$ cat config.mk
export PLATFORM = ihp-sg13g2
export DESIGN_NAME = seg7_frame_reader
export DESIGN_NICKNAME = d
export VERILOG_FILES = /design/src/rtl/seg7_frame_reader.sv
export SDC_FILE = /design/constraint.sdc
export NUM_CORES = 1
export LEC_CHECK = 0
export BUFFER_PORTS_ARGS = -buffer_cell sg13g2_buf_2
export CAP_MARGIN = 5
export CORE_MARGIN = 20
export CORE_UTILIZATION = 60
export DETAILED_ROUTE_END_ITERATION = 10
export PLACE_DENSITY_LB_ADDON = 0.08
export SLEW_MARGIN = 20
export SYNTH_ARGS = -nofsm -noshare
export SYNTH_HDL_FRONTEND = slang
export SYNTH_SLANG_ARGS = --single-unit
export TNS_END_PERCENT = 1
$ cat constraint.sdc
create_clock -name clk -period 4.9 [get_ports clk]
set_clock_uncertainty 0.2 [all_clocks]
set_input_delay 0.49 -clock clk [delete_from_list [all_inputs] [get_ports clk]]
set_output_delay 0.49 -clock clk [all_outputs]
set_load 0.05 [all_outputs]
$ cat src/rtl/seg7_frame_reader.sv
// rtl/seg7_frame_reader.sv - decodes a multiplexed 7-segment bus back into BCD frames
//
// Purpose: watches a segment bus plus one-hot digit select, accepts each digit once
// its pattern has been stable for STABLE_CYCLES clocks, and assembles NUM_DIGITS
// digits into a frame offered on a valid/ready handshake.
//
// Ports:
//   clk, rst_n    clock (rising edge), asynchronous active-low reset
//   seg[0:6]      segments a..g, active-high, seg[0]=a
//   dig_sel       one-hot digit enable, bit i = digit i
//   frame_bcd     digit i code at [4i+3:4i] (F = blank, E = unrecognised)
//   blank_mask    bit i set when digit i was blank
//   frame_err     some digit in the frame had an unrecognised pattern
//   frame_valid   frame outputs valid; held stable until accepted
//   frame_ready   consumer accepts the frame
//   overrun       sticky, a completed frame was dropped while one was pending
module seg7_frame_reader #(
  parameter int NUM_DIGITS    = 4,
  parameter int STABLE_CYCLES = 4
) (
  input  logic                    clk,
  input  logic                    rst_n,
  input  logic [0:6]              seg,
  input  logic [NUM_DIGITS-1:0]   dig_sel,
  output logic [4*NUM_DIGITS-1:0] frame_bcd,
  output logic [NUM_DIGITS-1:0]   blank_mask,
  output logic                    frame_err,
  output logic                    frame_valid,
  input  logic                    frame_ready,
  output logic                    overrun
);

  localparam int CW = $clog2(STABLE_CYCLES + 1);
  localparam logic [CW-1:0] STABLE_CNT = CW'(STABLE_CYCLES);

  typedef enum logic {SCAN, PRESENT} state_t;

  state_t                  state;
  logic [0:6]              prev_seg;
  logic [NUM_DIGITS-1:0]   prev_sel;
  logic [CW-1:0]           run_cnt;
  logic [CW-1:0]           run_next;
  logic [NUM_DIGITS-1:0]   mask;
  logic [4*NUM_DIGITS-1:0] slot_code;
  logic [NUM_DIGITS-1:0]   slot_blank;
  logic [NUM_DIGITS-1:0]   slot_inv;

  logic [3:0]              dec_code;
  logic                    dec_blank;
  logic                    dec_inv;
  logic [4*NUM_DIGITS-1:0] merged_code;
  logic [NUM_DIGITS-1:0]   merged_blank;
  logic [NUM_DIGITS-1:0]   merged_inv;

  logic same;
  logic onehot;
  logic accept;
  logic complete;
  logic handshake;

  always_comb begin
    dec_code  = 4'hE;
    dec_blank = 1'b0;
    dec_inv   = 1'b0;
    case (seg)
      7'b1111110: dec_code = 4'h0;
      7'b0110000: dec_code = 4'h1;
      7'b1101101: dec_code = 4'h2;
      7'b1111001: dec_code = 4'h3;
      7'b0110011: dec_code = 4'h4;
      7'b1011011: dec_code = 4'h5;
      7'b1011111: dec_code = 4'h6;
      7'b1110000: dec_code = 4'h7;
      7'b1111111: dec_code = 4'h8;
      7'b1111011: dec_code = 4'h9;
      7'b0000000: begin
        dec_code  = 4'hF;
        dec_blank = 1'b1;
      end
      default:    dec_inv = 1'b1;
    endcase
  end

  assign same   = (seg == prev_seg) && (dig_sel == prev_sel);
  assign onehot = (dig_sel != '0) && ((dig_sel & (dig_sel - 1'b1)) == '0);

  always_comb begin
    if (!same)
      run_next = CW'(1);
    else if (run_cnt == STABLE_CNT)
      run_next = run_cnt;
    else
      run_next = run_cnt + 1'b1;
  end

  // A fresh run (load of 1) also counts as "becoming" stable, which is what lets
  // STABLE_CYCLES=1 accept every changed sample even after a saturated run.
  assign accept    = onehot && (run_next == STABLE_CNT) && (!same || run_cnt != STABLE_CNT);
  assign complete  = accept && ((mask | dig_sel) == {NUM_DIGITS{1'b1}});
  assign handshake = frame_valid && frame_ready;

  // Slots with the incoming digit merged in; used both to update the slots and to
  // load a frame on the completing edge without waiting a cycle.
  always_comb begin
    merged_code  = slot_code;
    merged_blank = slot_blank;
    merged_inv   = slot_inv;
    for (int i = 0; i < NUM_DIGITS; i++) begin
      if (dig_sel[i]) begin
        merged_code[4*i +: 4] = dec_code;
        merged_blank[i]       = dec_blank;
        merged_inv[i]         = dec_inv;
      end
    end
  end

  always_ff @(posedge clk or negedge rst_n) begin
    if (!rst_n) begin
      state       <= SCAN;
      prev_seg    <= '0;
      prev_sel    <= '0;
      run_cnt     <= '0;
      mask        <= '0;
      slot_code   <= '0;
      slot_blank  <= '0;
      slot_inv    <= '0;
      frame_bcd   <= '0;
      blank_mask  <= '0;
      frame_err   <= 1'b0;
      frame_valid <= 1'b0;
      overrun     <= 1'b0;
    end else begin
      prev_seg <= seg;
      prev_sel <= dig_sel;
      run_cnt  <= run_next;

      if (accept) begin
        slot_code  <= merged_code;
        slot_blank <= merged_blank;
        slot_inv   <= merged_inv;
        mask       <= complete ? '0 : (mask | dig_sel);
      end

      case (state)
        SCAN: begin
          if (complete) begin
            frame_bcd   <= merged_code;
            blank_mask  <= merged_blank;
            frame_err   <= |merged_inv;
            frame_valid <= 1'b1;
            state       <= PRESENT;
          end
        end
        PRESENT: begin
          if (complete) begin
            if (handshake) begin
              frame_bcd  <= merged_code;
              blank_mask <= merged_blank;
              frame_err  <= |merged_inv;
              overrun    <= 1'b0;
            end else begin
              overrun <= 1'b1;
            end
          end else if (handshake) begin
            frame_valid <= 1'b0;
            overrun     <= 1'b0;
            state       <= SCAN;
          end
        end
        default: state <= SCAN;
      endcase
    end
  end

endmodule

# [After elaboration in Yosys (flattened, before gate mapping)]
# Cells that the tools add are included.
[op_classes] bitwise_logic=3 add_sub_neg=2 n_eq_ne=20 n_reduce_logical=17 mux=39
[ops] op="equality test 7 bit, second input constant" n=8
[ops] op="two-way mux 16 bit" n=3
[ops] op="one-hot mux 4 bit (11 select lines)" n=1
[ops] op="two-way mux 4 bit" n=8
[ops] op="one-hot mux 16 bit (2 select lines)" n=1
[ops] op="two-way mux 1 bit" n=20
[ops] op="equality test 7 x 6 -> 1 bit, second input constant" n=2
[ops] op="OR reduction 11 bit" n=1
[ops] op="one-hot mux 4 bit (2 select lines)" n=1
[ops] op="equality test 7 bit" n=1
[ops] op="zero test 7 bit" n=1
[ops] op="equality test 3 bit, second input constant" n=2
[ops] op="logical AND 1 bit" n=6
[ops] op="two-way mux 3 bit" n=2
[ops] op="one-hot mux 1 bit (2 select lines)" n=3
[ops] op="AND reduction 3 bit" n=2
[ops] op="bitwise AND 4 bit" n=1
[ops] op="equality test 4 bit" n=1
[ops] op="equality test 4 bit, second input constant" n=1
[ops] op="zero test 4 bit" n=1
[ops] op="inequality test 2 x 1 -> 1 bit, second input constant" n=2
[ops] op="inequality test 2 bit, second input constant" n=2
[ops] op="OR 4 bit" n=1
[ops] op="nonzero test 4 bit" n=1
[ops] op="9 further kinds" n=9
[totals] elab_cells=94 register_bits=66 output_inout_bits=23 in_bits=14

# [Logic depth before layout (Yosys ltp)]
# Gate-level depths: netlist of the first run.
[logic_depth] ltp_word=9 ltp_mapped=10 ltp_nobuf=6

# [Least setup slack after synthesis of the first run]
# Ideal clock, no wire load.
[synth_timing] kind="input port to flip-flop" startpoint="input seg[4] (netlist name)" endpoint="register frame_bcd[10]" setup_ns=0.121 setup_slack_ns=2.822 stages=10 arrival_time_ns=1.757 path_buffers=4 required_time_ns=4.579 path_cell_list="buf_16 > xor2_1 > nor4_2 > nand4_1 > buf_4 > nor4_2 > nand2_2 > buf_8 > buf_16 > mux2_1"
[synth_via] elab_chain_cells=9
[synth_lines] item="from (decl)" line_no="23" source="input logic [0:6] seg,"
[synth_lines] item="equality test 7 bit" line_no="84" source="assign same = (seg == prev_seg) && (dig_sel == prev_sel);"
[synth_lines] item="logical AND 1 bit" line_no="84"
[synth_lines] item="two-way mux 3 bit" line_no="88" source="if (!same)"
[synth_lines] item="equality test 3 bit" line_no="98" source="assign accept = onehot && (run_next == STABLE_CNT) && (!same || run_cnt != STABLE_CNT);"
[synth_lines] item="logical AND 1 bit (2 in series)" line_no="98"
[synth_lines] item="logical AND 1 bit" line_no="99" source="assign complete = accept && ((mask | dig_sel) == {NUM_DIGITS{1'b1}});"
[synth_lines] item="inequality test 2 bit (no source line) or inequality test 2 x 1 -> 1 bit (tied branches)"
[synth_lines] item="AND reduction 3 bit (no source line)"
[synth_lines] item="to (signal assigned)" line_no="147" source="frame_bcd <= merged_code;"
[synth_lines] item="to (signal assigned)" line_no="157" source="frame_bcd <= merged_code;"
[synth_lines] item="to (decl)" line_no="25" source="output logic [4*NUM_DIGITS-1:0] frame_bcd,"
# Several ways; a longest one is shown, not always the timed one. The select of a mux whose other input is x is not followed.
# A chain may end at the register's enable or synchronous reset.

# [Final worst setup path of the first run]
[layout_timing] startpoint="input dig_sel[3]" endpoint="register frame_bcd[8]"
[layout_via] elab_chain_cells=9
[layout_lines] item="from (decl)" line_no="24" source="input logic [NUM_DIGITS-1:0] dig_sel,"
[layout_lines] item="subtractor 4 x 1 -> 4 bit or equality test 4 bit (tied branches)" line_no="85, 84"
[layout_lines] item="bitwise AND 4 bit or logical AND 1 bit (tied branches)" line_no="85, 84"
[layout_lines] item="zero test 4 bit or two-way mux 3 bit (tied branches)" line_no="85, 88"
[layout_lines] item="logical AND 1 bit or equality test 3 bit (tied branches)" line_no="85, 98"
[layout_lines] item="logical AND 1 bit (2 in series)" line_no="98"
[layout_lines] item="logical AND 1 bit (*)" line_no="99"
[layout_lines] item="inequality test 2 bit (no source line) or inequality test 2 x 1 -> 1 bit (tied branches)"
[layout_lines] item="AND reduction 3 bit (no source line) (*)"
# Every way passes the cells marked *; elsewhere a longest branch is shown, timed or not.

==> results of run 1 <==
==> power by group through the flow <==
| stage | clock network, mW | logic, mW | registers [mW] |
|---|---|---|---|
| detailed placement | 0 | 0.0469 | 0.732 |
| global placement | 0 | 0.0460 | 0.731 |
| CTS | 0.416 | 0.0472 | 0.724 |
| floorplan | 0 | 0.0257 | 0.732 |
| finish | 0.411 | 0.0473 | 0.724 |
| global route | 0.436 | 0.0526 | 0.724 |
==> state kept, by name, summed over array words and instances, names as in the netlist, 3 cells and up <==
name	cells
prev_sel	4
slot_blank	4
mask	4
run_cnt	3
blank_mask	4
frame_bcd	16
slot_code	16
prev_seg	7
slot_inv	4
==> placed cells by master (no fill, tap or decap), types with 5 or more instances in the layout <==
| cell type | count |
|---|---|
| a21oi_1 | 28 |
| and2_1 | 9 |
| buf_1 | 28 |
| buf_2 | 36 |
| buf_8 | 16 |
| dfrbpq_1 | 66 |
| inv_1 | 29 |
| mux2_1 | 29 |
| mux2_2 | 6 |
| nand2_1 | 22 |
| nand2b_1 | 5 |
| nand3_1 | 6 |
| nor2_1 | 19 |
| nor2b_1 | 5 |
| o21ai_1 | 23 |
| or2_1 | 5 |
| xor2_1 | 11 |
==> cell families after synthesis <==
group,share of synthesized area (%)
mux,11.0
buf+inv,5.36
xor+xnor,3.22
compound gates,10.5
simple gates,14.7
flops,55.2
==> layer usage <==
layer | track usage (%) | up-vias | wire (um)
Metal5 | 0 | - | 30
Metal4 | 0.169 | 2 | 244
Metal3 | 11.5 | 52 | 4360
Metal2 | 19.1 | 1064 | 5430
Metal1 | - | 1240 | -
==> final cells by class <==
| type | count | area share [%] |
|---|---|---|
| Clock inverter | 14 | 1.15 |
| Inverter | 15 | 1.23 |
| Sequential cell | 66 | 48.8 |
| Timing Repair Buffer | 64 | 8.00 |
| Multi-Input combinational cell | 204 | 34.9 |
| Clock buffer | 17 | 5.92 |
==> how the worst min path moves through the flow <==
stage	end	from
final	prev_sel[0]$_DFF_PN0_	dig_sel[0]
after floorplan	slot_code[10]$_DFFE_PN0P_	slot_code[10]$_DFFE_PN0P_
after global routing	prev_sel[0]$_DFF_PN0_	dig_sel[0]
after detailed placement	frame_bcd[11]$_DFFE_PN0P_	frame_bcd[11]$_DFFE_PN0P_
after global placement	blank_mask[2]$_DFFE_PN0P_	blank_mask[2]$_DFFE_PN0P_
after CTS	prev_sel[0]$_DFF_PN0_	dig_sel[0]
==> run_results.csv, run 1 <==
group,metric,value,unit
outcome,outcome,"complete, but fails checks",
outcome,violations,"fanout limit",
worst_setup_path,startpoint_type,"primary input",
yosys,synth_most_common_cell,"dfrbpq_1",
cts,numClockSinks,66,
power_and_ir_drop,combPwrFrac,4.0,%
timing,drv_fanout,1,
timing,setup_slack,2.65,ns
die,io_pins,37,
power_and_ir_drop,p_sw_share,16.0,%
detailed_routing,drt_pass1_iterations,4,
yosys,synth_common_cells,"66 x dfrbpq_1, 29 x mux2_1, 28 x a21oi_1",
power_and_ir_drop,ir_drop,1.64,mV
power_and_ir_drop,intPower,994,uW
die,die_h,139,um
cts,htreeDepth,4,
final_layout,post-route-util,71.2,%
detailed_routing,vias,2358,
worst_setup_path,rr_worst_depth,8,
cts,cts_setup_buffers,0,
worst_setup_path,crit_fanout,8,
final_layout,multi_input_area,2310,um2
worst_setup_path,r2r_start,"prev_seg[6]$_DFF_PN0_",
yosys,synth_cells,303,
job,drv_cap,0,
final_layout,num-fill-cells,426,
die,num_tap_cells,0,
yosys,synth_fp_nets,317,
timing,setup_viol,0,
timing,fin_setup_tns,0,ns
timing,clock.fmax,0.444,GHz
worst_setup_path,slowest_delay,0.41,ns
placement,io_buffers,36,
worst_setup_path,crit_family,"simple AND/OR/NAND/NOR gates",
die,row_count,25,
die,start_util,63.0,%
timing,period_share,45.9,%
yosys,ys_seq_area_share,55.2,%
power_and_ir_drop,pwr-share-clk,34.7,%
worst_setup_path,cp.arrival,2.26,ns
grt,grt_usage,7.46,%
worst_setup_path,crit_buf_inv,3,
placement,dpl.hpwl,7600,um
grt,grt_max_degree,17,
hold_path,hp-class,"primary input to register",
grt,grt_overflow,0,
yosys,yosys.area.top_type,"dfrbpq_1",
worst_setup_path,crit_end,"frame_bcd[8]$_DFFE_PN0P_",
yosys,synth.area.top_cells,"dfrbpq_1 55%, mux2_1 9.0%, a21oi_1 4.3%",
timing,rsz0062_at_grt,"no",
cts,hold_buffers,0,
yosys,synth_cell_type_count,34,
yosys,yosys.area.top_type_share,55.2,%
die,die_w,139,um
final_layout,diodes,0,
cts,cts-buffers-inserted,17,
timing,period_minus_slack,2.25,ns
worst_setup_path,cp-startpoint,"dig_sel[3]",
yosys,synth_area_per_cell,19.3,um2
detailed_routing,drt_iter0_markers,168,
placement,placed_cells,349,
worst_setup_path,path_depth,9,
final_layout,fin_cells,380,
die,die_area,19300,um2
yosys,yosys_warnings,1,
timing,hold_violations,0,
timing,max_slew_margin,74.3,%
final_layout,areaGrowthSynthToFinish,13.1,%
timing,final_max_slew_viol_count,0,
power_and_ir_drop,switchingPower,189,uW
final_layout,nets,382,
die,core,9300,um2
detailed_routing,wl_per_cell,26.5,um
cts,cts_max_path_buffers,2,
final_layout,drive_above_1_share,17.4,%
final_layout,seq_area,3230,um2
placement,place_area,6160,um2
yosys,ys.flop_type,"dfrbpq_1",
cts,insertion_delay,0.33,ns
worst_setup_path,critical_path_class,"primary input to register",
worst_setup_path,cp.required,4.91,ns
worst_setup_path,crit_chain,"buf_2, xor2_1, nor4_2, nand4_1, nor4_2, nand2_2, buf_1, buf_1, mux2_1",
timing,worst_pin_slew,0.646,ns
worst_setup_path,slowest_stage,"nand4_1",
cts,ctsResizeCount,0,
yosys,syn_area,5860,um2
power_and_ir_drop,p_total,1.18,mW
detailed_routing,antenna_left,0,
yosys,ys_seq_elements,66,
power_and_ir_drop,seq_power_share,61.3,%
timing,fin_hold_ws,0.0614,ns
worst_setup_path,r2r_end,"frame_bcd[8]$_DFFE_PN0P_",
worst_setup_path,end_kind,"register",
detailed_routing,wl,10100,um
worst_setup_path,reg2reg_slack,2.76,ns
final_layout,stdcell_area,6620,um2
grt,grt_pass1_wl,15800,um
cts,cts_root_buffer,"buf_4",
grt,antenna_found_initial,0,
detailed_routing,vias_per_cell,6.21,
detailed_routing,drc,0,
cts,cts_tree,"done",
placement,place.gp.congestion,0.484,
placement,dp_slack,2.33,ns
grt,grt_pass1_vias,2396,
cts,cts.clk_slew.worst_paths,0.03,ns
power_and_ir_drop,powerDensity,179,nW/um2
power_and_ir_drop,p_leak,208,nW
hold_path,holdPathStages,1,
Note: power is estimated with default switching activity, not from simulation.
==> run 2, diff against run 1 <==
CORE_UTILIZATION = 52   (was 60)
clock period = 1.95 ns   (was 4.9 ns; I/O delays follow)
==> run 2 against run 1 <==
  * Highest routed layer is now Metal4
  * Sequential share of layout area fell by 2.4 points
  * Global-route usage fell by 0.52 points
  * Die area rose by 11%
  * Non-clock buffer count rose by 29
  * Setup slack got worse by 2.6 ns
  * The run still ends with fanout limit unresolved
  * Clock power rose to 2.6 times the previous value
  * Final area rose by 5.2%
  * Combinational power rose to 3.0 times the previous value
  * Sequential power rose to 2.5 times the previous value
  * Total power rose to 2.5 times the previous value
  * Via count rose by 3.1%
  * Critical endpoint is now frame_bcd[5]$_DFFE_PN0P_
==> run_results.csv, run 2 (synthesized netlist as in run 1, its figures left out) <==
group,metric,value,unit
outcome,outcome,"complete, but fails checks",
outcome,violations,"fanout limit",
power_and_ir_drop,ir_drop,6.03,mV
final_layout,seq_area,3230,um2
final_layout,stdcell_area,6970,um2
timing,fin_hold_ws,0.0834,ns
worst_setup_path,cp.required,1.97,ns
detailed_routing,wl_per_cell,25.0,um
placement,dpl.hpwl,7720,um
grt,grt_pass1_vias,2462,
grt,grt_overflow,0,
cts,numClockSinks,66,
worst_setup_path,cp-startpoint,"seg[4]",
die,die_w,146,um
cts,cts.clk_slew.worst_paths,0.04,ns
die,row_count,27,
die,die_h,146,um
worst_setup_path,cp.arrival,1.91,ns
die,core,10800,um2
placement,place_area,6280,um2
final_layout,reg.largest.list,"frame_bcd x16, slot_code x16, prev_seg x7",
detailed_routing,vias_per_cell,5.94,
grt,metal3_usage,10.9,%
cts,cts_tree,"done",
grt,grt_busiest_layer,"Metal2",
detailed_routing,wl,10200,um
placement,placed_cells,365,
timing,period_minus_slack,1.89,ns
timing,clock.fmax,0.530,GHz
cts,cts_max_path_buffers,2,
cts,cts-buffers-inserted,17,
final_layout,drive_above_1_share,16.9,%
final_layout,nets,411,
timing,rsz0062_at_grt,"no",
job,drv_cap,0,
timing,max_slew_margin,88.8,%
worst_setup_path,end_kind,"register",
timing,fin_setup_tns,0,ns
worst_setup_path,rr_worst_depth,7,
detailed_routing,drt_pass1_iterations,4,
die,num_tap_cells,0,
grt,grt_max_degree,17,
grt,grt_use_metal4,0,%
grt,antenna_found_initial,0,
final_layout,diodes,0,
detailed_routing,vias,2430,
power_and_ir_drop,p_leak,278,nW
worst_setup_path,critical_path_class,"primary input to register",
worst_setup_path,r2r_end,"blank_mask[2]$_DFFE_PN0P_",
worst_setup_path,reg2reg_slack,0.27,ns
final_layout,final_cell_mix,"66 x dfrbpq_1, 42 x buf_1, 38 x buf_2",
final_layout,multi_input_area,2320,um2
timing,worst_pin_slew,0.281,ns
cts,insertion_delay,0.34,ns
timing,drv_fanout,1,
cts,cts_root_buffer,"buf_4",
detailed_routing,antenna_left,0,
timing,hold_violations,0,
die,io_pins,37,
worst_setup_path,startpoint_type,"primary input",
timing,period_share,96.7,%
detailed_routing,drc,0,
power_and_ir_drop,p_total,3.01,mW
final_layout,num-fill-cells,557,
grt,grt_usage,6.94,%
worst_setup_path,r2r_start,"prev_seg[4]$_DFF_PN0_",
timing,final_max_slew_viol_count,0,
final_layout,final_common_cell,"dfrbpq_1",
worst_setup_path,crit_fanout,8,
final_layout,areaGrowthSynthToFinish,18.9,%
grt,use_metal2,17.7,%
final_layout,fin_cells,409,
timing,setup_viol,0,
worst_setup_path,crit_end,"frame_bcd[5]$_DFFE_PN0P_",
grt,grt_pass1_wl,16300,um
hold_path,hp-class,"register to register",
power_and_ir_drop,powerDensity,432,nW/um2
die,start_util,54.4,%
cts,htreeDepth,4,
die,die_area,21400,um2
placement,io_buffers,36,
detailed_routing,drt_iter0_markers,118,
placement,place.gp.congestion,0.491,
-- run 2: cell count changes in the layout (fill, tap and decap cells not counted), sizes merged --
cell,previous run,this run
dlygate4sd3,0,13
buf,81,97
-- run 2: worst max-delay path: stages --
cell and delay [ns]:
dlygate4sd3_1 0.36, buf_2 0.09, buf_1 0.14, buf_1 0.11
nand3b_1 0.10, o21ai_1 0.10, o21ai_1 0.17, a221oi_1 0.20
buf_1 0.18, a21oi_1 0.12, mux2_1 0.13
-- run 2: per-layer routing --
metal	up-vias	routed length (um)
Metal3	57	4520
Metal2	1075	5520
Metal4	0	200
Metal1	1298	-
Metal5	-	0
-- run 2: what timing repair did --
item                       in CTS  in global routing
resized for setup               0                  1
hold buffers                   13                  0
hold endpoints to repair       17                  0
setup buffers                   0                  0
setup endpoints to repair       0                  4
-- run 2: power by group --
part	total [mW]	internal [mW]	switching (mW)
Sequential	1.82	1.82	0.00276
Clock	1.05	0.640	0.407
Combinational	0.140	0.0584	0.0813
-- run 2: through the flow --
stage          setup slack (ns)  util, %
6_report                 0.0642     64.6
5_1_grt                 0.00349     64.6
4_1_cts                   0.115     64.5
3_5_place_dp              0.136     58.2
3_3_place_gp              0.137     58.2
2_1_floorplan             0.167        -
-- run 2: how the worst min path moves through the flow --
stage / startpoint / endpoint / slack, ns / depth (start not counted)
2_1_floorplan: seg[0] / prev_seg[0]$_DFF_PN0_ / 0.03 / 0
3_3_place_gp: blank_mask[2]$_DFFE_PN0P_ / blank_mask[2]$_DFFE_PN0P_ / 0.07 / 2
3_5_place_dp: blank_mask[1]$_DFFE_PN0P_ / blank_mask[1]$_DFFE_PN0P_ / 0.08 / 2
4_1_cts: blank_mask[1]$_DFFE_PN0P_ / blank_mask[1]$_DFFE_PN0P_ / 0.09 / 2
5_1_grt: blank_mask[1]$_DFFE_PN0P_ / blank_mask[1]$_DFFE_PN0P_ / 0.1 / 2
6_report: blank_mask[1]$_DFFE_PN0P_ / blank_mask[1]$_DFFE_PN0P_ / 0.08 / 2
-- run 2: layout make-up --
cell class / count / area share [%]
timing repair buffer: 93 / 12.4
sequential: 66 / 46.4
clock buffer: 17 / 5.62
multi-input combinational: 204 / 33.3
inverter: 15 / 1.17
clock inverter: 14 / 1.09
==> run 3, diff against run 2 <==
CORE_UTILIZATION = 54   (was 52)
CTS_BUF_LIST = sg13g2_buf_8   (was not set)
==> run 3 against run 2 <==
  * The run still ends with fanout limit unresolved
  * Non-clock buffer count decreased by 3
  * Critical path depth decreased by 2
  * Hold slack worse by 0.058 ns
  * Routed wire length is 1.2% lower
  * Core utilization rose by 3.5 points
  * Final cell count fell by 0.73%
  * Via count rose by 0.25%
  * Fmax grew 1.2%
  * Final area decreased by 0.31%
  * Largest cell class unchanged
  * Count of clock-buffer cells in the layout stayed put
  * Total power grew 0.33%
  * Register-to-register slack better by 0.09 ns
==> run_results.csv, run 3 (synthesized netlist as in run 1, its figures left out) <==
group,metric,value,unit
power_and_ir_drop,switchingPower,487,uW
cts,cts_tree,"done",
timing,period_share,95.5,%
worst_setup_path,critical_path_class,"primary input to register",
grt,grt_overflow,0,
detailed_routing,drt_iter0_markers,95,
power_and_ir_drop,p_sw_share,16.1,%
power_and_ir_drop,intPower,2.53,mW
power_and_ir_drop,ir_drop,5.97,mV
timing,setup_viol,0,
placement,place_area,6240,um2
final_layout,nets,408,
detailed_routing,antenna_left,0,
cts,insertion_delay,0.22,ns
power_and_ir_drop,powerDensity,434,nW/um2
power_and_ir_drop,pwr-share-clk,35.0,%
timing,clock.fmax,0.537,GHz
job,drv_cap,0,
die,die_h,144,um
timing,max_slew_margin,89.6,%
worst_setup_path,startpoint_type,"primary input",
detailed_routing,drt_pass1_iterations,4,
die,row_count,26,
grt,grt_max_degree,17,
die,start_util,57.5,%
detailed_routing,vias_per_cell,6.00,
placement,place.gp.congestion,0.505,
grt,grt_pass1_vias,2486,
grt,grt_usage,6.71,%
cts,cts_root_buffer,"buf_8",
die,num_tap_cells,0,
placement,io_buffers,36,
grt,antenna_found_initial,0,
worst_setup_path,cp.required,1.85,ns
final_layout,reg.largest.list,"frame_bcd x16, slot_code x16, prev_seg x7",
final_layout,post-route-util,68.2,%
timing,hold_violations,0,
die,die_w,144,um
cts,numClockSinks,66,
cts,cts_max_path_buffers,2,
hold_path,hp-class,"primary input to register",
detailed_routing,vias,2436,
die,core,10200,um2
timing,drv_fanout,1,
worst_setup_path,end_kind,"register",
cts,htreeDepth,4,
final_layout,final_cell_mix,"66 x dfrbpq_1, 43 x buf_2, 36 x buf_1",
power_and_ir_drop,p_leak,249,nW
timing,rsz0062_at_grt,"yes",
final_layout,diodes,0,
final_layout,drive_above_1_share,18.7,%
timing,final_max_slew_viol_count,0,
grt,grt_pass1_wl,15900,um
cts,cts-buffers-inserted,17,
outcome,violations,"fanout limit",
detailed_routing,wl,10100,um
power_and_ir_drop,combPwrFrac,4.6,%
outcome,outcome,"complete, but fails checks",
detailed_routing,drc,0,
die,die_area,20800,um2
final_layout,areaGrowthSynthToFinish,18.6,%
timing,period_minus_slack,1.86,ns
placement,dpl.hpwl,7580,um
die,io_pins,37,
final_layout,stdcell_area,6950,um2
detailed_routing,wl_per_cell,24.9,um
cts,cts.clk_slew.worst_paths,0.03,ns
timing,worst_pin_slew,0.261,ns
timing,fin_hold_ws,0.0251,ns
power_and_ir_drop,seq_power_share,60.4,%
final_layout,final_common_cell,"dfrbpq_1",
worst_setup_path,cp.arrival,1.76,ns
worst_setup_path,crit_fanout,8,
run 3: changes by cell type in the layout (fill, tap and decap cells not counted):
cell,change
or4_2,+1
buf_1,-6
dlygate4sd3_1,-3
buf_8,+1
buf_2,+5
or4_1,-1
run 3: worst max-delay path, cell delays in order:
cell	delay, ns
dlygate4sd3_1	0.36
buf_2	0.11
xor2_1	0.12
nor4_2	0.17
nand4_1	0.17
buf_2	0.15
or4_2	0.28
buf_4	0.11
o21ai_1	0.08
run 3: area by class of cell:
class / instances / area (um2)
clock inverters: 14 / 76.2
clock buffers: 17 / 401
inverters: 15 / 81.6
fillers: 477 / 3240
multi-input cells: 204 / 2320
flip-flops and latches: 66 / 3230
repair buffers: 90 / 829
run 3: path summary, 6_finish.rpt:
| path | from | endpoint | slack, ns | cells past startpoint |
|---|---|---|---|---|
| max in group asynchronous | rst_n | frame_bcd[2]$_DFFE_PN0P_ | 0.68 | 4 |
| min reg2reg | blank_mask[1]$_DFFE_PN0P_ | blank_mask[1]$_DFFE_PN0P_ | 0.08 | 2 |
| min | seg[1] | prev_seg[1]$_DFF_PN0_ | 0.03 | 2 |
| min in group asynchronous | rst_n | frame_valid$_DFFE_PN0P_ | 0.35 | 2 |
| max | seg[6] | blank_mask[0]$_DFFE_PN0P_ | 0.09 | 9 |
| max reg2reg | prev_sel[2]$_DFF_PN0_ | blank_mask[0]$_DFFE_PN0P_ | 0.36 | 7 |
run 3: timing repair:
| item | 4_1_cts | 5_1_grt |
|---|---|---|
| setup buffers | 0 | 5 |
| gates resized for setup | 0 | 6 |
| setup endpoints to repair | 0 | 41 |
| hold buffers | 10 | 0 |
| hold endpoints to repair | 11 | 0 |
run 3: per-stage QoR:
step | power (mW) | instances | setup WS, ns | setup TNS (ns)
5_1_grt | 3.11 | 406 | -0.00997 | -0.00997
3_5_place_dp | 1.96 | 360 | 0.0484 | 0
6_report | 3.02 | 406 | 0.0870 | 0
3_3_place_gp | 1.96 | 360 | 0.0546 | 0
2_1_floorplan | 1.90 | 303 | 0.167 | 0
4_1_cts | 3.03 | 401 | 0.0200 | 0
run 3: metal layers:
layer   part of all wire (%)  global-route usage [%]  up-vias  routed length (um)
Metal5                     0                       0        -                   0
Metal4                  0.92                       0        0                  93
Metal1                     -                       -     1296                   -
Metal3                    46                    11.2       29                4670
Metal2                    53                    16.2     1111                5360
run 3: power by group through the flow:
stage / combinational, mW / sequential, mW / clock, mW
after global routing: 0.152 / 1.82 / 1.13
after global placement: 0.121 / 1.84 / 0
after CTS: 0.135 / 1.82 / 1.07
after detailed placement: 0.122 / 1.84 / 0
after floorplan: 0.0644 / 1.84 / 0
final: 0.138 / 1.82 / 1.06
